This run uses the IHP SG13G2 PDK with a modified .lib file. The gates' delay, capacitance and power values were changed, so the results differ from those of the original IHP SG13G2. The other PDK files (.lef, .gds, wire RC) are unchanged.

--- src/rtl/mem_port_arbiter.sv ---
// Two-port memory arbiter: CPU read/write and write-only PS/2 keyboard share one
// single-port memory through a fixed three-cycle IDLE -> ACCESS -> ACK sequence.
module mem_port_arbiter #(
  parameter logic [15:0] KBD_BASE = 16'hFFF0,
  parameter int unsigned KBD_SIZE = 16
) (
  input  logic        clk,
  input  logic        rst_n,
  input  logic        cpu_req,
  input  logic        cpu_we,
  input  logic [15:0] cpu_addr,
  input  logic [15:0] cpu_wdata,
  output logic        cpu_ack,
  output logic [15:0] cpu_rdata,
  input  logic        kbd_req,
  input  logic [15:0] kbd_addr,
  input  logic [15:0] kbd_wdata,
  output logic        kbd_ack,
  output logic        kbd_err,
  output logic        mem_en,
  output logic        mem_we,
  output logic [15:0] mem_addr,
  output logic [15:0] mem_wdata,
  input  logic [15:0] mem_rdata
);

  // state  | meaning
  // IDLE   | sample requests, pick winner, launch memory strobe
  // ACCESS | memory strobe cycle (suppressed for a rejected keyboard write)
  // ACK    | pulse winner's ack, capture CPU read data
  typedef enum logic [1:0] {S_IDLE, S_ACCESS, S_ACK} state_t;

  state_t state, state_nxt;

  logic        last_kbd;
  logic        win_kbd, win_we, win_ok;
  logic        any_req, pick_kbd, kbd_in_win;
  logic        sel_we, sel_ok;
  logic [15:0] sel_addr, sel_wdata;
  logic [16:0] win_lo, win_hi, kbd_addr_x;

  logic        mem_en_nxt, mem_we_nxt, cpu_ack_nxt, kbd_ack_nxt, kbd_err_nxt;
  logic [15:0] mem_addr_nxt, mem_wdata_nxt, cpu_rdata_nxt;

  // Window bounds in 17 bits so a window ending at 16'hFFFF does not wrap.
  assign kbd_addr_x = {1'b0, kbd_addr};
  assign win_lo     = {1'b0, KBD_BASE};
  assign win_hi     = win_lo + 17'(KBD_SIZE);
  assign kbd_in_win = (kbd_addr_x >= win_lo) && (kbd_addr_x < win_hi);

  assign any_req   = cpu_req | kbd_req;
  assign pick_kbd  = kbd_req && (!cpu_req || !last_kbd);
  assign sel_we    = pick_kbd ? 1'b1 : cpu_we;
  assign sel_addr  = pick_kbd ? kbd_addr : cpu_addr;
  assign sel_wdata = pick_kbd ? kbd_wdata : cpu_wdata;
  assign sel_ok    = !pick_kbd || kbd_in_win;

  always_ff @(posedge clk or negedge rst_n) begin
    if (!rst_n) state <= S_IDLE;
    else        state <= state_nxt;
  end

  always_comb begin
    state_nxt = state;
    case (state)
      S_IDLE:   if (any_req) state_nxt = S_ACCESS;
      S_ACCESS: state_nxt = S_ACK;
      S_ACK:    state_nxt = S_IDLE;
      default:  state_nxt = S_IDLE;
    endcase
  end

  // Winner bookkeeping; last_kbd resets to 1 so the CPU wins the first tie.
  always_ff @(posedge clk or negedge rst_n) begin
    if (!rst_n) begin
      last_kbd <= 1'b1;
      win_kbd  <= 1'b0;
      win_we   <= 1'b0;
      win_ok   <= 1'b0;
    end else if (state == S_IDLE && any_req) begin
      last_kbd <= pick_kbd;
      win_kbd  <= pick_kbd;
      win_we   <= sel_we;
      win_ok   <= sel_ok;
    end
  end

  always_comb begin
    mem_en_nxt    = 1'b0;
    mem_we_nxt    = mem_we;
    mem_addr_nxt  = mem_addr;
    mem_wdata_nxt = mem_wdata;
    cpu_ack_nxt   = 1'b0;
    kbd_ack_nxt   = 1'b0;
    kbd_err_nxt   = 1'b0;
    cpu_rdata_nxt = cpu_rdata;
    case (state)
      S_IDLE: begin
        if (any_req && sel_ok) begin
          mem_en_nxt    = 1'b1;
          mem_we_nxt    = sel_we;
          mem_addr_nxt  = sel_addr;
          mem_wdata_nxt = sel_wdata;
        end
      end
      S_ACCESS: begin
        if (win_kbd) begin
          kbd_ack_nxt = 1'b1;
          kbd_err_nxt = !win_ok;
        end else begin
          cpu_ack_nxt = 1'b1;
        end
      end
      S_ACK: begin
        // Read data arrives the cycle after the strobe, i.e. during ACK.
        if (!win_kbd && !win_we) cpu_rdata_nxt = mem_rdata;
      end
      default: ;
    endcase
  end

  always_ff @(posedge clk or negedge rst_n) begin
    if (!rst_n) begin
      mem_en    <= 1'b0;
      mem_we    <= 1'b0;
      mem_addr  <= 16'h0000;
      mem_wdata <= 16'h0000;
      cpu_ack   <= 1'b0;
      kbd_ack   <= 1'b0;
      kbd_err   <= 1'b0;
      cpu_rdata <= 16'h0000;
    end else begin
      mem_en    <= mem_en_nxt;
      mem_we    <= mem_we_nxt;
      mem_addr  <= mem_addr_nxt;
      mem_wdata <= mem_wdata_nxt;
      cpu_ack   <= cpu_ack_nxt;
      kbd_ack   <= kbd_ack_nxt;
      kbd_err   <= kbd_err_nxt;
      cpu_rdata <= cpu_rdata_nxt;
    end
  end

endmodule

--- config.mk ---
export PLATFORM = ihp-sg13g2
export DESIGN_NAME = mem_port_arbiter
export DESIGN_NICKNAME = d
export VERILOG_FILES = /design/src/rtl/mem_port_arbiter.sv
export SDC_FILE = /design/constraint.sdc
export NUM_CORES = 1
export LEC_CHECK = 0
export BUFFER_PORTS_ARGS = -buffer_cell sg13g2_buf_2
export CORE_ASPECT_RATIO = 0.8
export CORE_MARGIN = 24
export CORE_UTILIZATION = 30
export CTS_BUF_LIST = sg13g2_buf_4
export CTS_CLUSTER_SIZE = 7
export DETAILED_ROUTE_END_ITERATION = 16
export HOLD_SLACK_MARGIN = 0.06
export LIB_FILES = /design/modified/sg13g2_stdcell_typ_1p20V_25C.lib
export PLACE_DENSITY = 0.53
export SETUP_SLACK_MARGIN = 0.4
export SLEW_MARGIN = 20
export SYNTH_ARGS = -nofsm -noshare
export SYNTH_HDL_FRONTEND = slang
export SYNTH_SLANG_ARGS = --single-unit
--- constraint.sdc ---
create_clock -name clk -period 1.5 [get_ports clk]
set_input_delay 0.075 -clock clk [delete_from_list [all_inputs] [get_ports clk]]
set_output_delay 0.075 -clock clk [all_outputs]
set_load 0.05 [all_outputs]
--- ihp-sg13g2_excerpts/config.mk ---
# From ihp-sg13g2/config.mk (excerpt)
# The design's config.mk overrides what is set with ?=.
export DONT_USE_CELLS += \
sg13g2_lgcp_1 \
sg13g2_sighold \
sg13g2_slgcp_1 \
sg13g2_dfrbp_2
export CORE_MARGIN ?= 17.5
export PLACE_DENSITY ?= 0.65
export MIN_ROUTING_LAYER    ?= Metal2
export MAX_ROUTING_LAYER    ?= Metal5
--- ihp-sg13g2_excerpts/tech.lef ---
# From ihp-sg13g2/lef/sg13g2_tech.lef (excerpt)
LAYER Metal2
  TYPE ROUTING ;
  DIRECTION VERTICAL ;
  PITCH 0.48 ;
  WIDTH 0.20 ;
END Metal2
LAYER Metal3
  TYPE ROUTING ;
  DIRECTION HORIZONTAL ;
  PITCH 0.42 ;
  WIDTH 0.20 ;
END Metal3
LAYER Metal4
  TYPE ROUTING ;
  DIRECTION VERTICAL ;
  PITCH 0.48 ;
  WIDTH 0.20 ;
END Metal4
LAYER Metal5
  TYPE ROUTING ;
  DIRECTION HORIZONTAL ;
  PITCH 0.42 ;
  WIDTH 0.20 ;
END Metal5
# From ihp-sg13g2/lef/sg13g2_stdcell.lef (excerpt)
SITE CoreSite
  CLASS CORE ;
  SIZE 0.48 BY 3.78 ;
END CoreSite
--- ihp-sg13g2_excerpts/setRC.tcl ---
# From ihp-sg13g2/setRC.tcl (excerpt)
# Resistance in kohm and capacitance in pF, per um of wire. Final timing uses extracted values instead.
set_layer_rc -layer Metal2 -resistance 2.53519E-03 -capacitance 1.69121E-04
set_layer_rc -layer Metal3 -resistance 1.54329E-03 -capacitance 1.82832E-04
set_layer_rc -layer Metal4 -resistance 6.31424E-04 -capacitance 1.66454E-04
set_layer_rc -layer Metal5 -resistance 6.84051E-04 -capacitance 8.57431E-05
set_wire_rc -signal -resistance 2.07259E-03 -capacitance 1.73072E-04
set_wire_rc -clock -resistance 2.48603E-03 -capacitance 1.44812E-04
--- ihp-sg13g2_excerpts/modified/cells.lib ---
/* modified .lib: these are not the original PDK's values */
/* An excerpt, not the whole library; the values are the modified ones that the flow read. It holds,
   for a selection of cell families, the type with the most total area after synthesis of run 1. It
   also covers part of the worst setup path after synthesis of run 1. Some of that path's arcs have
   their delay table, with only the index points near the path's slews and loads. Where several
   tables fit an arc's edges, the slowest sets its delay; tables that set no delay on this path are
   left out. The other tables are samples, cut to their first index points. Everything else is left
   out. */
/* /design/modified/sg13g2_stdcell_typ_1p20V_25C.lib (modified) */
library (sg13g2_stdcell_typ_1p20V_25C) {
  delay_model : table_lookup;
  capacitive_load_unit (1,pf);
  leakage_power_unit : "1pW";
  time_unit : "1ns";
  voltage_unit : "1V";
  input_threshold_pct_fall : 50;
  input_threshold_pct_rise : 50;
  nom_voltage : 1.2;
  output_threshold_pct_fall : 50;
  output_threshold_pct_rise : 50;
  slew_lower_threshold_pct_fall : 20;
  slew_lower_threshold_pct_rise : 20;
  slew_upper_threshold_pct_fall : 80;
  slew_upper_threshold_pct_rise : 80;
  power_lut_template (POWER_7x7ds1) {
    variable_1 : input_transition_time;
    variable_2 : total_output_net_capacitance;
  }
  lu_table_template (TIMING_DELAY_7x7ds1) {
    variable_1 : input_net_transition;
    variable_2 : total_output_net_capacitance;
  }
  power_lut_template (passive_POWER_7x1ds1) {
    variable_1 : input_transition_time;
  }
  cell (sg13g2_a21oi_1) {
    area : 9.072;
    cell_leakage_power : 203.769;
    pin (Y) {
      direction : "output";
      function : "!((A1*A2)+B1)";
      timing () {
        related_pin : "A1";
        timing_sense : negative_unate;
        timing_type : combinational;
        cell_rise (TIMING_DELAY_7x7ds1) {
          index_1 ("0.0186, 0.0966");
          index_2 ("0.001, 0.0234, 0.039");
          values ( \
            "0.0426883, 0.16262, 0.24455", \
            "0.0661095, 0.192157, 0.274473" \
          );
        }
      }
    }
    pin (A1) {
      direction : "input";
      capacitance : 0.00331531;
      rise_capacitance : 0.00328451;
      fall_capacitance : 0.00334611;
    }
    pin (A2) {
      direction : "input";
      capacitance : 0.00335444;
      rise_capacitance : 0.0034054;
      fall_capacitance : 0.00330348;
    }
    pin (B1) {
      direction : "input";
      capacitance : 0.00316612;
      rise_capacitance : 0.00324368;
      fall_capacitance : 0.00308857;
    }
  }
  cell (sg13g2_and2_1) {
    area : 9.072;
    cell_leakage_power : 140.362;
    pin (X) {
      direction : "output";
      function : "(A*B)";
      timing () {
        related_pin : "A";
        timing_sense : positive_unate;
        timing_type : combinational;
        cell_rise (TIMING_DELAY_7x7ds1) {
          index_1 ("0.0186, 0.0966");
          index_2 ("0.001, 0.0234");
          values ( \
            "0.0742532, 0.151292", \
            "0.110306, 0.188434" \
          );
        }
      }
    }
    pin (A) {
      direction : "input";
      capacitance : 0.00320363;
      rise_capacitance : 0.00320591;
      fall_capacitance : 0.00320133;
    }
    pin (B) {
      direction : "input";
      capacitance : 0.00319551;
      rise_capacitance : 0.00326277;
      fall_capacitance : 0.00312825;
    }
  }
  cell (sg13g2_buf_4) {
    area : 14.5152;
    cell_leakage_power : 367.716;
    pin (X) {
      direction : "output";
      function : "A";
    }
    pin (A) {
      direction : "input";
      capacitance : 0.00477577;
      rise_capacitance : 0.00497837;
      fall_capacitance : 0.00457319;
    }
  }
  cell (sg13g2_buf_8) {
    area : 23.5872;
    pin (X) {
      direction : "output";
      function : "A";
      timing () {
        related_pin : "A";
        timing_sense : positive_unate;
        timing_type : combinational;
        cell_rise (TIMING_DELAY_7x7ds1) {
          index_1 ("0.174, 0.3294, 0.6408, 1.263");
          index_2 ("0.001, 0.1872");
          values ( \
            "0.0898898, 0.147635", \
            "0.116921, 0.178058", \
            "0.154192, 0.222591", \
            "0.204827, 0.286624" \
          );
        }
      }
    }
    pin (A) {
      direction : "input";
      capacitance : 0.0110499;
      rise_capacitance : 0.0112344;
      fall_capacitance : 0.0108653;
    }
  }
  cell (sg13g2_dfrbpq_1) {
    area : 48.9888;
    cell_leakage_power : 413.518;
    pin (Q) {
      direction : "output";
      function : "IQ";
      timing () {
        related_pin : "CLK";
        timing_sense : non_unate;
        timing_type : rising_edge;
        cell_rise (TIMING_DELAY_7x7ds1) {
          index_1 ("0.0186, 0.0966, 0.174");
          index_2 ("0.0234, 0.039");
          values ( \
            "0.152874, 0.182762", \
            "0.179194, 0.209162", \
            "0.196822, 0.226783" \
          );
        }
      }
    }
    pin (CLK) {
      direction : "input";
      capacitance : 0.00243732;
      rise_capacitance : 0.00261303;
      fall_capacitance : 0.00223232;
      internal_power () {
        rise_power (passive_POWER_7x1ds1) {
          index_1 ("0.0186, 0.0966, 0.174");
          values ( \
            "0.00883744, 0.0085284, 0.00854952" \
          );
        }
      }
    }
    pin (D) {
      direction : "input";
      capacitance : 0.00124927;
      rise_capacitance : 0.00124039;
      fall_capacitance : 0.00125815;
    }
    pin (RESET_B) {
      direction : "input";
      capacitance : 0.00447626;
      rise_capacitance : 0.004485;
      fall_capacitance : 0.00446897;
    }
    ff (IQ,IQN) {
      clear : "RESET_B'";
      clocked_on : "CLK";
      next_state : "D";
    }
  }
  cell (sg13g2_inv_1) {
    area : 5.4432;
    cell_leakage_power : 70.5636;
    pin (Y) {
      direction : "output";
      function : "!(A)";
      internal_power () {
        related_pin : "A";
        rise_power (POWER_7x7ds1) {
          index_1 ("0.0186, 0.0966, 0.174");
          index_2 ("0.001, 0.0234");
          values ( \
            "0.001488, 0.00191348", \
            "0.00148756, 0.00167663", \
            "0.00166737, 0.00162205" \
          );
        }
      }
    }
    pin (A) {
      direction : "input";
      capacitance : 0.00372769;
      rise_capacitance : 0.00379496;
      fall_capacitance : 0.00366042;
    }
  }
  cell (sg13g2_inv_4) {
    area : 10.8864;
    pin (Y) {
      direction : "output";
      function : "!(A)";
      timing () {
        related_pin : "A";
        timing_sense : negative_unate;
        timing_type : combinational;
        cell_fall (TIMING_DELAY_7x7ds1) {
          index_1 ("0.0186, 0.0966, 0.174");
          index_2 ("0.001, 0.0936");
          values ( \
            "0.0149634, 0.0663452", \
            "0.0294219, 0.108263", \
            "0.0367392, 0.139497" \
          );
        }
      }
    }
    pin (A) {
      direction : "input";
      capacitance : 0.0145874;
      rise_capacitance : 0.014849;
      fall_capacitance : 0.0143257;
    }
  }
  cell (sg13g2_mux2_1) {
    area : 18.144;
    cell_leakage_power : 438.483;
    pin (X) {
      direction : "output";
      function : "(!S*A0)+(S*A1)";
      timing () {
        related_pin : "S";
        timing_sense : negative_unate;
        timing_type : combinational;
        when : "(A0 * !A1)";
        cell_fall (TIMING_DELAY_7x7ds1) {
          index_1 ("0.0186, 0.0966");
          index_2 ("0.001, 0.0234");
          values ( \
            "0.102569, 0.151466", \
            "0.127274, 0.176118" \
          );
        }
      }
      internal_power () {
        related_pin : "S";
        rise_power (POWER_7x7ds1) {
          index_1 ("0.0186, 0.0966, 0.174");
          index_2 ("0.001, 0.0234, 0.039");
          values ( \
            "0.00653527, 0.00680931, 0.00682911", \
            "0.00646951, 0.00672965, 0.00677169", \
            "0.00644705, 0.00665621, 0.00670056" \
          );
        }
      }
    }
    pin (A0) {
      direction : "input";
      capacitance : 0.0030308;
      rise_capacitance : 0.00307708;
      fall_capacitance : 0.00298451;
    }
    pin (A1) {
      direction : "input";
      capacitance : 0.00314422;
      rise_capacitance : 0.00319032;
      fall_capacitance : 0.00309813;
    }
    pin (S) {
      direction : "input";
      capacitance : 0.00550484;
      rise_capacitance : 0.00555528;
      fall_capacitance : 0.00545439;
    }
  }
  cell (sg13g2_nand4_1) {
    area : 10.8864;
    cell_leakage_power : 90.6561;
    pin (Y) {
      direction : "output";
      function : "!(A*B*C*D)";
      timing () {
        related_pin : "A";
        timing_sense : negative_unate;
        timing_type : combinational;
        cell_rise (TIMING_DELAY_7x7ds1) {
          index_1 ("0.0186, 0.0966");
          index_2 ("0.001, 0.0234, 0.039");
          values ( \
            "0.0198957, 0.0662493, 0.097812", \
            "0.0383435, 0.0978185, 0.130334" \
          );
        }
      }
    }
    pin (A) {
      direction : "input";
      capacitance : 0.0039046;
      rise_capacitance : 0.00394736;
      fall_capacitance : 0.00386183;
    }
    pin (B) {
      direction : "input";
      capacitance : 0.00409406;
      rise_capacitance : 0.00422549;
      fall_capacitance : 0.00396262;
    }
    pin (C) {
      direction : "input";
      capacitance : 0.00411954;
      rise_capacitance : 0.00426825;
      fall_capacitance : 0.00397082;
    }
    pin (D) {
      direction : "input";
      capacitance : 0.0040791;
      rise_capacitance : 0.00424493;
      fall_capacitance : 0.00391329;
    }
  }
  cell (sg13g2_nor2b_1) {
    area : 9.072;
    cell_leakage_power : 192.782;
    pin (Y) {
      direction : "output";
      function : "!(A+!B_N)";
    }
    pin (A) {
      direction : "input";
      capacitance : 0.00382976;
      rise_capacitance : 0.00392657;
      fall_capacitance : 0.00373295;
    }
    pin (B_N) {
      direction : "input";
      capacitance : 0.00296837;
      rise_capacitance : 0.00300793;
      fall_capacitance : 0.00292882;
    }
  }
  cell (sg13g2_nor4_2) {
    area : 21.7728;
    pin (Y) {
      direction : "output";
      function : "!(A+B+C+D)";
      timing () {
        related_pin : "A";
        timing_sense : negative_unate;
        timing_type : combinational;
        cell_rise (TIMING_DELAY_7x7ds1) {
          index_1 ("0.0186, 0.0966");
          index_2 ("0.001, 0.0468, 0.078");
          values ( \
            "0.117876, 0.409281, 0.604724", \
            "0.14486, 0.436847, 0.632992" \
          );
        }
      }
    }
    pin (A) {
      direction : "input";
      capacitance : 0.00754413;
      rise_capacitance : 0.00745698;
      fall_capacitance : 0.00763127;
    }
    pin (B) {
      direction : "input";
      capacitance : 0.00748948;
      rise_capacitance : 0.00746675;
      fall_capacitance : 0.0075122;
    }
    pin (C) {
      direction : "input";
      capacitance : 0.0074304;
      rise_capacitance : 0.0074672;
      fall_capacitance : 0.0073936;
    }
    pin (D) {
      direction : "input";
      capacitance : 0.0072495;
      rise_capacitance : 0.00749147;
      fall_capacitance : 0.00700753;
    }
  }
  cell (sg13g2_o21ai_1) {
    area : 9.072;
    cell_leakage_power : 135.505;
    pin (Y) {
      direction : "output";
      function : "!((A1+A2)*B1)";
      timing () {
        related_pin : "A1";
        timing_sense : negative_unate;
        timing_type : combinational;
        cell_rise (TIMING_DELAY_7x7ds1) {
          index_1 ("0.0186, 0.0966, 0.174");
          index_2 ("0.001, 0.0234");
          values ( \
            "0.0621626, 0.207973", \
            "0.0886739, 0.23811", \
            "0.105912, 0.263901" \
          );
        }
      }
    }
    pin (A1) {
      direction : "input";
      capacitance : 0.00337155;
      rise_capacitance : 0.00346418;
      fall_capacitance : 0.00327892;
    }
    pin (A2) {
      direction : "input";
      capacitance : 0.0033406;
      rise_capacitance : 0.00352754;
      fall_capacitance : 0.00315366;
    }
    pin (B1) {
      direction : "input";
      capacitance : 0.00320963;
      rise_capacitance : 0.00329962;
      fall_capacitance : 0.00311964;
    }
  }
}
Results with the modified .lib:
Use of the excerpt's cells after synthesis of run 1
Cells by type
  dfrbpq_1: number 59, area of all instances 2890.3 um2
  mux2_1: number 74, area of all instances 1342.7 um2
  inv_1: number 6, area of all instances 32.7 um2
  nand4_1: number 3, area of all instances 32.7 um2
  buf_4: number 2, area of all instances 29.0 um2
  a21oi_1: number 3, area of all instances 27.2 um2
  and2_1: number 3, area of all instances 27.2 um2
  nor2b_1: number 3, area of all instances 27.2 um2
  buf_8: number 1, area of all instances 23.6 um2
  nor4_2: number 1, area of all instances 21.8 um2
  o21ai_1: number 2, area of all instances 18.1 um2
  inv_4: number 1, area of all instances 10.9 um2
  types not in the excerpt (10): number 21, area of all instances 250.3 um2
  total: number 179, area of all instances 4733.7 um2

Cell delays on the worst setup path before layout of run 1
OpenSTA, ideal clock, no wires.
Launch
  path kind: register to register
  clock arrival at the launching flip-flop: 0.0000 ns
Arc by arc
  dfrbpq_1: timing arc CLK->Q, edges rise->rise, input slew 0.0000 ns, fanout 3, load capacitance 0.0263 pF, arc delay 0.1522 ns
  inv_4: timing arc A->Y, edges rise->fall, input slew 0.0792 ns, fanout 1, load capacitance 0.0076 pF, arc delay 0.0314 ns
  nor4_2: timing arc A->Y, edges fall->rise, input slew 0.0205 ns, fanout 7, load capacitance 0.0445 pF, arc delay 0.3954 ns
  buf_8: timing arc A->X, edges rise->rise, input slew 0.4507 ns, fanout 10, load capacitance 0.0556 pF, arc delay 0.1502 ns
  mux2_1: timing arc S->X, edges rise->fall, input slew 0.0435 ns, fanout 1, load capacitance 0.0013 pF, arc delay 0.1110 ns
At the end point
  arrival: 0.8402 ns
  required time: 1.4177 ns
  setup slack: 0.5775 ns

Results with the modified .lib:
==> metrics.yaml, run 1 <==
status:
  status: "finished, violations left"
  violations: "max-fanout violations"
global_routing:
  grt_pass1_wl_mm: 18.6
  first_global_vias: 2484
  global_route.usage.total: 0.0577
  sum_of_overflow_across_all_layers_after_global_routing: 0
  largest_net_degree_at_the_start_of_global_routing: 17
  grt_antenna_before_repair: 0
sta:
  timing_max_transition_violations_final: 0
  layout_min_cycle_time_ns: 0.983
  timing.final.setup_violations: 0
  relSlewSlack: 0.840
  max_clock_freq_mhz: 1020
  hold_violations: 0
  max_slew.worst_pin.slew_ns: 0.402
  rsz0062_at_grt: "no"
  final.setup.tns_ns: 0
  fanout_violations: 1
  final_setup_skew_ns: 0.00774
  final.period_utilization: 0.656
synth:
  post_synthesis_net_count: 264
  synth-compound-area-share: 0.0119
  postSynthRegisterBits: 59
  post_synth_and_or_nand_nor_area_fraction: 0.0379
  synthesis.yosys.warnings: 1
  fraction_of_synthesized_area_in_multiplexers: 0.309
  largest_family_of_logic_cells_by_synthesized_area: "multiplexers"
  avgSynthCellArea_um2: 26.4
  synth_area_mm2: 0.00473
  synthXorXnorAreaFrac: 0
  yosys.cell_types.count: 22
  seq_total_area_yosys: 0.611
  post_synth_inst_count: 179
floorplanning:
  initial_utilization: 0.308
  core-area_mm2: 0.0154
  design.portCount: 138
  die_w_um: 188
  die_footprint_mm2: 0.0302
  floorplan.tapcells: 0
  fp_rows: 29
  die_height_um: 160
worst_setup_path:
  worstReg2RegStart: "last_kbd"
  cp_max_fo: 7
  worst-endpoint-arrival_ns: 1.12
  critical_path.endpoint: "mem_addr[2]"
  setup.reg_to_reg.worst_slack_ns: 0.52
  critical_path.reg2reg.endpoint: "mem_addr[2]"
  critPathKind: "reg2reg"
  cp.required_ns: 1.64
  critical_path_buf_inv_count: 1
  critical-path-top-cell-by-count: "mux2_1"
  worst_path_dominant_cell_family: "buffers and inverters"
  slowest_delay_ns: 0.28
  worst_reg_to_reg_path_cell_count: 5
  startpoint_class: "register"
  end_kind: "register"
  crit_path_cell_trace: "nand2b_1 -> and2_2 -> mux2_1 -> dlygate4sd3_1 -> mux2_1"
  path_depth: 5
  critical_path.slowest_cell: "dlygate4sd3_1"
  startpoint: "last_kbd"
route:
  wirelength_mm: 12.8
  vias: 2128
  drt_iter0_markers: 66
  drt_pre_antenna_iters: 4
  via_per_inst: 5.07
  ant_nets: 0
  remaining_drc_errors: 0
  wire_per_inst_um: 30.4
pwr:
  p_leak_nw: 709
  power_density_mw_per_mm2: 830
  vdd_ir_drop_max_mv: 6.14
hold_path:
  hold_class: "in2reg"
finish:
  nets_finish: 502
  fraction_of_final_layout_cells_sized_beyond_drive_strength_1: 0.414
  area_growth_pct: 58.1
  post_route_insts_no_fill: 420
  layout.filler_cells: 859
  antenna_cells_inserted: 0
  design_area_mm2: 0.00748
cts:
  clk_root_buffer_cell: "buf_4"
  cts_made_buffers: 17
  cts.sinks: 59
  cts_tree: "built"
  cts.reportedPaths.clkPinSlew_ns: 0.03
  htree_num_levels: 4
  insertion_delay_ns: 0.22
  cts_max_path_buffers: 2
place:
  buffer_ports.inserted: 137
  place.detailed.instances: 327
  place_area_mm2: 0.00606
  routabilityCongestion: 0.555
  dpl.hpwl_mm: 9.42
job:
  maxCapViolations: 0
==> worst min path at each step <==
stage                       start       endpoint  cells past startpoint
floorplan                   rst_n        cpu_ack                      0
global route        cpu_wdata[10]  mem_wdata[10]                      3
CTS                  kbd_addr[15]   mem_addr[15]                      3
global placement     mem_rdata[8]   cpu_rdata[8]                      2
finish              cpu_wdata[10]  mem_wdata[10]                      3
detailed placement   mem_rdata[8]   cpu_rdata[8]                      2
==> metrics by stage <==
step                 util  worst slack (ns)  hold slack (ns)  total power (W)
CTS                 0.483             0.408           0.0600          0.00628
floorplan               -             0.577            0.142          0.00458
global placement    0.394             0.439            0.212          0.00541
finish              0.487             0.517           0.0727          0.00621
detailed placement  0.394             0.419            0.212          0.00542
global route        0.487             0.429           0.0613          0.00655
==> worst min-delay path: stages <==
cell	delay (ns)
buf_2	0.04
mux2_1	0.07
mux2_1	0.06
==> layout by cell type, fill, tap and decap left out, drive strengths merged <==
cell         Yosys  routed
mux2            80      80
buf              9     176
and2             3       3
nand4            3       3
dfrbpq          59      59
nand3            1       1
a22oi            1       1
nor3             2       2
nand2            1       1
nor4             1       1
a21oi            3       3
inv              7      12
dlygate4sd3      0      69
nor2             2       2
nor2b            3       3
nand2b           2       2
o21ai            2       2
==> kinds of logic after synthesis <==
logic type | Yosys count
flops | 59
mux | 80
compound gates | 6
buf+inv | 16
simple gates | 18
==> routing by layer <==
metal / vias up / wire [um] / GRT usage / part of all wire
Metal1: 1165 / - / - / -
Metal3: 7 / 6290 / 0.103 / 0.49
Metal2: 956 / 6450 / 0.131 / 0.51
Metal5: - / 0 / 0 / 0
Metal4: 0 / 26 / 0 / 0.0020
==> sequential cells by signal, indices dropped and copies added, names as in the netlist, 2 cells and up <==
signal     cells
mem_wdata     16
state          2
cpu_rdata     16
mem_addr      16
==> cells in the mapped netlist (all sizes together) <==
master	instances	area [um^2]
nand2	1	7.26
inv	7	43.5
a21oi	3	27.2
a22oi	1	10.8
mux2	80	1460
nor2b	3	27.2
nor2	2	18.1
dfrbpq	59	2890
nand3	1	9.07
buf	9	102
nand2b	2	18.1
nand4	3	32.7
nor3	2	18.1
nor4	1	21.8
and2	3	27.2
o21ai	2	18.1
==> power breakdown <==
part | total, W | switching [W] | internal [W]
sequential | 0.00282 | 0.000275 | 0.00255
clock | 0.000734 | 0.000375 | 0.000359
combinational | 0.00265 | 0.00172 | 0.000933
==> cell type report <==
class	count	area, um^2	area share
Timing Repair Buffer	228	2570	0.344
Sequential cell	59	2890	0.386
Clock inverter	5	27.2	0.00364
Multi-Input combinational cell	104	1700	0.227
Inverter	7	43.5	0.00582
Clock buffer	17	247	0.0330
==> what timing repair did <==
item / 4_1_cts / 5_1_grt
resized for setup: 0 / 1
hold buffers: 67 / 2
setup buffers: 0 / 2
endpoints found under the setup margin: 0 / 31
endpoints found under the hold margin: 51 / 2
(Power assumes the default switching activity.)
==> run 2, diff against run 1 <==
PLACE_DENSITY = 0.55   (was 0.53)
clock period = 0.9 ns   (was 1.5 ns; I/O delays follow)
Results with the modified .lib:
==> run 2 against run 1 <==
The run still ends with max-fanout violations unresolved. Clock skew is 0.0022 ns lower. Non-clock buffer count up 58. Worst hold slack gained 0.014 ns. Utilization rose by 12 points.
==> metrics.yaml, run 2 (synthesis gave the netlist of run 1 again) <==
sta:
  max_slew.worst_pin.slew_ns: 0.166
  rsz0062_at_grt: "yes"
  fanout_violations: 1
  layout_min_cycle_time_ns: 0.767
  hold_violations: 0
  final.setup.tns_ns: 0
  timing_max_transition_violations_final: 0
  final_setup_skew_ns: 0.00552
  timing.final.setup_violations: 0
  max_clock_freq_mhz: 1300
  final.period_utilization: 0.852
  fin_hold_ws_ns: 0.0865
  postLayoutSetupSlackWorst_ns: 0.133
  relSlewSlack: 0.934
worst_setup_path:
  cp_max_fo: 7
  worst-endpoint-arrival_ns: 0.91
  setup.reg_to_reg.worst_slack_ns: 0.13
  worstReg2RegStart: "last_kbd"
  worst_reg_to_reg_path_cell_count: 6
  critical_path.reg2reg.endpoint: "mem_wdata[8]"
  critPathKind: "reg2reg"
  crit_path_cell_trace: "nand2b_1 -> and2_2 -> buf_8 -> buf_1 -> mux2_1 -> mux2_1"
  end_kind: "register"
  critical_path.slowest_cell: "and2_2"
  startpoint: "last_kbd"
  critical-path-top-cell-by-count: "mux2_1"
  startpoint_class: "register"
  slowest_delay_ns: 0.14
  cp.required_ns: 1.04
global_routing:
  largest_net_degree_at_the_start_of_global_routing: 17
  global_route.usage.total: 0.0626
  first_global_vias: 2676
  grt_antenna_before_repair: 0
  grt_pass1_wl_mm: 20.5
  sum_of_overflow_across_all_layers_after_global_routing: 0
place:
  dp_worst_setup_slack_ns: 0.0499
  buffer_ports.inserted: 137
  dpl.hpwl_mm: 9.51
  routabilityCongestion: 0.554
finish:
  fraction_of_final_layout_cells_sized_beyond_drive_strength_1: 0.508
  biggestRegsByFlops: "cpu_rdata (16), mem_addr (16), mem_wdata (16)"
  layout_commonest_cell: "buf_2"
  nets_finish: 560
  antenna_cells_inserted: 0
  finish.utilization: 0.609
  layout.filler_cells: 739
  most_used_cells_in_the_layout_excluding_fill_and_tap_cells: "buf_2 (88), dlygate4sd3_1 (84), mux2_1 (74)"
  sequential_cell_area_mm2: 0.00299
  multiInputGateArea_mm2: 0.00172
  area_growth_pct: 97.7
floorplanning:
  fp_rows: 29
  die_w_um: 188
  initial_utilization: 0.308
  floorplan.tapcells: 0
  design.portCount: 138
  die_footprint_mm2: 0.0302
  die_height_um: 160
  core-area_mm2: 0.0154
pwr:
  seq_power_share: 0.400
  vdd_ir_drop_max_mv: 17.7
  p_sw_frac: 0.357
  int_power_w: 0.00841
  clock_power_share: 0.102
  p_leak_nw: 612
  switchingPower_w: 0.00466
  fin_total_pwr_w: 0.0131
  power_frac_comb: 0.499
  power_density_mw_per_mm2: 1400
route:
  wirelength_mm: 14.6
  vias: 2376
  drt_pre_antenna_iters: 4
  remaining_drc_errors: 0
  drt_iter0_markers: 74
  wire_per_inst_um: 29.8
  via_per_inst: 4.87
  ant_nets: 0
hold_path:
  hold_class: "in2async"
cts:
  cts.sinks: 59
  cts_max_path_buffers: 2
  insertion_delay_ns: 0.22
  cts_made_buffers: 17
  cts_tree: "built"
  clk_root_buffer_cell: "buf_4"
  cts.reportedPaths.clkPinSlew_ns: 0.03
  htree_num_levels: 4
status:
  violations: "max-fanout violations"
  status: "finished, violations left"
job:
  maxCapViolations: 0
==> run 2: changes by cell type in the layout (fill, tap and decap cells not counted), sizes merged <==
cell and change:
buf +43, dlygate4sd3 +15, inv +10
==> run 2: power by group through the flow <==
stage / sequential, W / combinational (W) / clock [W]
4_1_cts: 0.00499 / 0.00591 / 0.00137
3_5_place_dp: 0.00474 / 0.00439 / 0
6_report: 0.00522 / 0.00652 / 0.00133
2_1_floorplan: 0.00649 / 0.00130 / 0
3_3_place_gp: 0.00473 / 0.00437 / 0
5_1_grt: 0.00533 / 0.00687 / 0.00149
==> run 2: how the worst max path moves through the flow <==
stage	endpoint
finish	mem_wdata[8]
global route	mem_addr[14]
CTS	mem_wdata[6]
detailed placement	mem_addr[1]
global placement	mem_wdata[1]
floorplan	cpu_rdata[10]
==> run 2: cell type report <==
type,instances,share of cell area
repair buffers,286,0.457
flip-flops and latches,59,0.319
multi-input cells,104,0.183
clock buffers,17,0.0264
clock inverters,15,0.00872
inverters,7,0.00543
==> run 2: metrics by stage <==
stage / instances / area [um^2]
after floorplan: 179 / 4870
after global placement: 338 / 6200
after detailed placement: 338 / 6200
after CTS: 467 / 8820
after global routing: 488 / 9360
final: 488 / 9360
==> run 2: layer usage <==
| layer | GRT usage | routed length, um | vias to the layer above |
|---|---|---|---|
| Metal5 | 0 | 0 | - |
| Metal4 | 0 | 53 | 0 |
| Metal3 | 0.0967 | 5990 | 4 |
| Metal2 | 0.161 | 8510 | 1078 |
| Metal1 | - | - | 1294 |
==> run 2: worst max-delay path, delay by kind of cell, from the launching register on <==
kind,cells,cell delay (ns)
muxes,2,0.21
and+or+nand+nor,2,0.20
buffers and inverters,2,0.16
DFF,1,0.13
==> run 2: repair_timing <==
| action | in CTS | in global routing |
|---|---|---|
| gates cloned | 0 | 0 |
| endpoints found under the setup margin | 107 | 110 |
| hold buffers | 82 | 2 |
| hold endpoints to repair | 54 | 1 |
| resized for setup | 119 | 78 |
| setup buffers | 15 | 19 |
| pin swaps | 4 | 2 |
==> run 3, diff against run 2 <==
ABC_AREA = 1   (was not set)
CTS_BUF_LIST = sg13g2_buf_4 sg13g2_buf_8   (was sg13g2_buf_4)
PLACE_DENSITY = 0.54   (was 0.55)
TNS_END_PERCENT = 30   (was not set)
Results with the modified .lib:
==> run 3 against run 2 <==
The flow still finishes with violations (max-fanout violations). Worst hold slack worse by 0.015 ns. Wire length is 2.7% lower. Via count is 16% higher. Utilization down 14 points. Highest routed layer unchanged.
==> metrics.yaml, run 3 <==
pwr:
  fin_total_pwr_w: 0.0118
  int_power_w: 0.00707
  p_sw_frac: 0.400
  vdd_ir_drop_max_mv: 19.7
  switchingPower_w: 0.00471
  power_density_mw_per_mm2: 1480
  clock_power_share: 0.176
  p_leak_nw: 758
  seq_power_share: 0.400
  power_frac_comb: 0.424
finish:
  design_area_mm2: 0.00795
  antenna_cells_inserted: 0
  layout.filler_cells: 1034
  layout_commonest_cell: "buf_2"
  most_used_cells_in_the_layout_excluding_fill_and_tap_cells: "buf_2 (153), nand2_1 (85), dfrbpq_1 (57)"
  post_route_insts_no_fill: 561
  nets_finish: 633
  biggestRegsByFlops: "cpu_rdata (16), mem_addr (16), mem_wdata (16)"
  finish.utilization: 0.474
  fraction_of_final_layout_cells_sized_beyond_drive_strength_1: 0.401
  area_growth_pct: 51.3
place:
  buffer_ports.inserted: 137
  dpl.hpwl_mm: 11.5
  place_area_mm2: 0.00664
  place.detailed.instances: 493
  routabilityCongestion: 0.554
route:
  wire_per_inst_um: 25.3
  wirelength_mm: 14.2
  vias: 2762
  ant_nets: 0
  remaining_drc_errors: 0
  via_per_inst: 4.92
  drt_iter0_markers: 102
  drt_pre_antenna_iters: 6
synth:
  seq_total_area_yosys: 0.550
  netlist_top_cells_area: "dfrbpq_1 (55%), nand2_1 (12%), nand3_1 (6.0%), o21ai_1 (6.0%), mux2_1 (5.5%)"
  synthesis.yosys.warnings: 1
  synth_top_area_share: 0.550
  postSynthRegisterBits: 59
  synth_area_mm2: 0.00525
  yosys.cell_types.count: 17
  post_synth_inst_count: 327
  synth_top_cells_by_count: "nand2_1 (88), dfrbpq_1 (59), inv_1 (40)"
  synth_top_flop_cell: "dfrbpq_1"
  post-synth-top-count-cell: "nand2_1"
  avgSynthCellArea_um2: 16.1
  post_synthesis_net_count: 412
  netlist.top_cell.by_area: "dfrbpq_1"
sta:
  timing.final.setup_violations: 0
  final.setup.tns_ns: 0
  final_setup_skew_ns: 0.00342
  fanout_violations: 1
  final.period_utilization: 0.776
  hold_violations: 0
  max_clock_freq_mhz: 1430
  max_slew.worst_pin.slew_ns: 0.175
  timing_max_transition_violations_final: 0
  rsz0062_at_grt: "yes"
  relSlewSlack: 0.930
  layout_min_cycle_time_ns: 0.699
floorplanning:
  initial_utilization: 0.313
  core-area_mm2: 0.0168
  die_footprint_mm2: 0.0326
  die_height_um: 166
  design.portCount: 138
  floorplan.tapcells: 0
  fp_rows: 30
  die_w_um: 196
global_routing:
  grt_antenna_before_repair: 0
  global_route.usage.total: 0.0593
  grt_pass1_wl_mm: 21.5
  largest_net_degree_at_the_start_of_global_routing: 17
  sum_of_overflow_across_all_layers_after_global_routing: 0
  first_global_vias: 3070
status:
  violations: "max-fanout violations"
  status: "finished, violations left"
worst_setup_path:
  critPathKind: "reg2reg"
  cp.required_ns: 1.00
  end_kind: "register"
  startpoint_class: "register"
  worst-endpoint-arrival_ns: 0.80
  cp_max_fo: 6
cts:
  htree_num_levels: 4
  clk_root_buffer_cell: "buf_8"
  cts.sinks: 59
  cts.reportedPaths.clkPinSlew_ns: 0.02
  insertion_delay_ns: 0.18
  cts_tree: "built"
  cts_made_buffers: 17
  cts_max_path_buffers: 2
hold_path:
  hold_class: "in2reg"
job:
  maxCapViolations: 0
run 3: cell count changes in the layout (fill, tap and decap cells not counted), moves of 33 or more:
| cell | delta |
|---|---|
| nand2_1 | +84 |
| buf_2 | +65 |
| dlygate4sd3_1 | -58 |
| mux2_1 | -58 |
| dfrbpq_1 | +52 |
| dfrbpq_2 | -52 |
| buf_8 | -40 |
| inv_1 | +35 |
| nand3_1 | +34 |
| o21ai_1 | +33 |
run 3: routing by layer:
metal / global-route usage / vias to the layer above / wire length (um)
Metal5: 0 / - / 0
Metal4: 0 / 0 / 89
Metal3: 0.0932 / 16 / 6150
Metal2: 0.150 / 1210 / 7940
Metal1: - / 1536 / -
run 3: cell families (layout without fill, tap and decap cells):
group           Yosys count  count (layout)  share of synthesized area
compound gates           37              37                     0.0646
buf+inv                  60             294                     0.0867
flops                    59              59                      0.550
mux                      16              16                     0.0553
simple gates            155             155                      0.243
run 3: layout make-up:
type                       instances  area [um^2]  share of cell area
clock buffer                      17          401              0.0505
sequential                        59         2890               0.364
inverter                          41          227              0.0285
clock inverter                    15         81.6              0.0103
timing repair buffer             221         2420               0.305
multi-input combinational        208         1920               0.242
run 3: timing repair:
action,4_1_cts,5_1_grt
gates resized for setup,46,18
endpoints found under the setup margin,57,82
setup buffers,10,0
pin swaps,13,8
endpoints found under the hold margin,30,0
hold buffers,26,0
run 3: worst max-delay path, stage by stage, from the launching register on:
cell and delay (ns):
dfrbpq_1 0.12, inv_2 0.03, nand2_2 0.02, nand2_2 0.06
buf_1 0.12, o21ai_1 0.14, nand3_1 0.08, nand2_1 0.03
run 3: final timing paths:
kind	start	end	slack, ns	cells past startpoint
max reg2reg	last_kbd	mem_addr[10]	0.20	7
min	cpu_wdata[2]	mem_wdata[2]	0.07	5
min in group asynchronous	rst_n	mem_addr[10]	0.10	2
max	last_kbd	mem_addr[10]	0.20	7
max in group asynchronous	rst_n	cpu_rdata[8]	0.52	2
min reg2reg	win_ok	kbd_err	0.19	1
run 3: power groups by stage:
stage / sequential [W] / clock (W) / combinational, W
6_report: 0.00472 / 0.00207 / 0.00499
5_1_grt: 0.00485 / 0.00223 / 0.00542
4_1_cts: 0.00474 / 0.00212 / 0.00489
3_5_place_dp: 0.00475 / 0 / 0.00452
3_3_place_gp: 0.00471 / 0 / 0.00453
2_1_floorplan: 0.00637 / 0 / 0.00146
run 3: through the flow:
stage          setup WS [ns]  hold slack [ns]
6_report               0.201           0.0714
5_1_grt                0.134           0.0687
4_1_cts                0.195           0.0608
3_5_place_dp          0.0978            0.184
3_3_place_gp          0.0625            0.181
2_1_floorplan          0.215            0.112
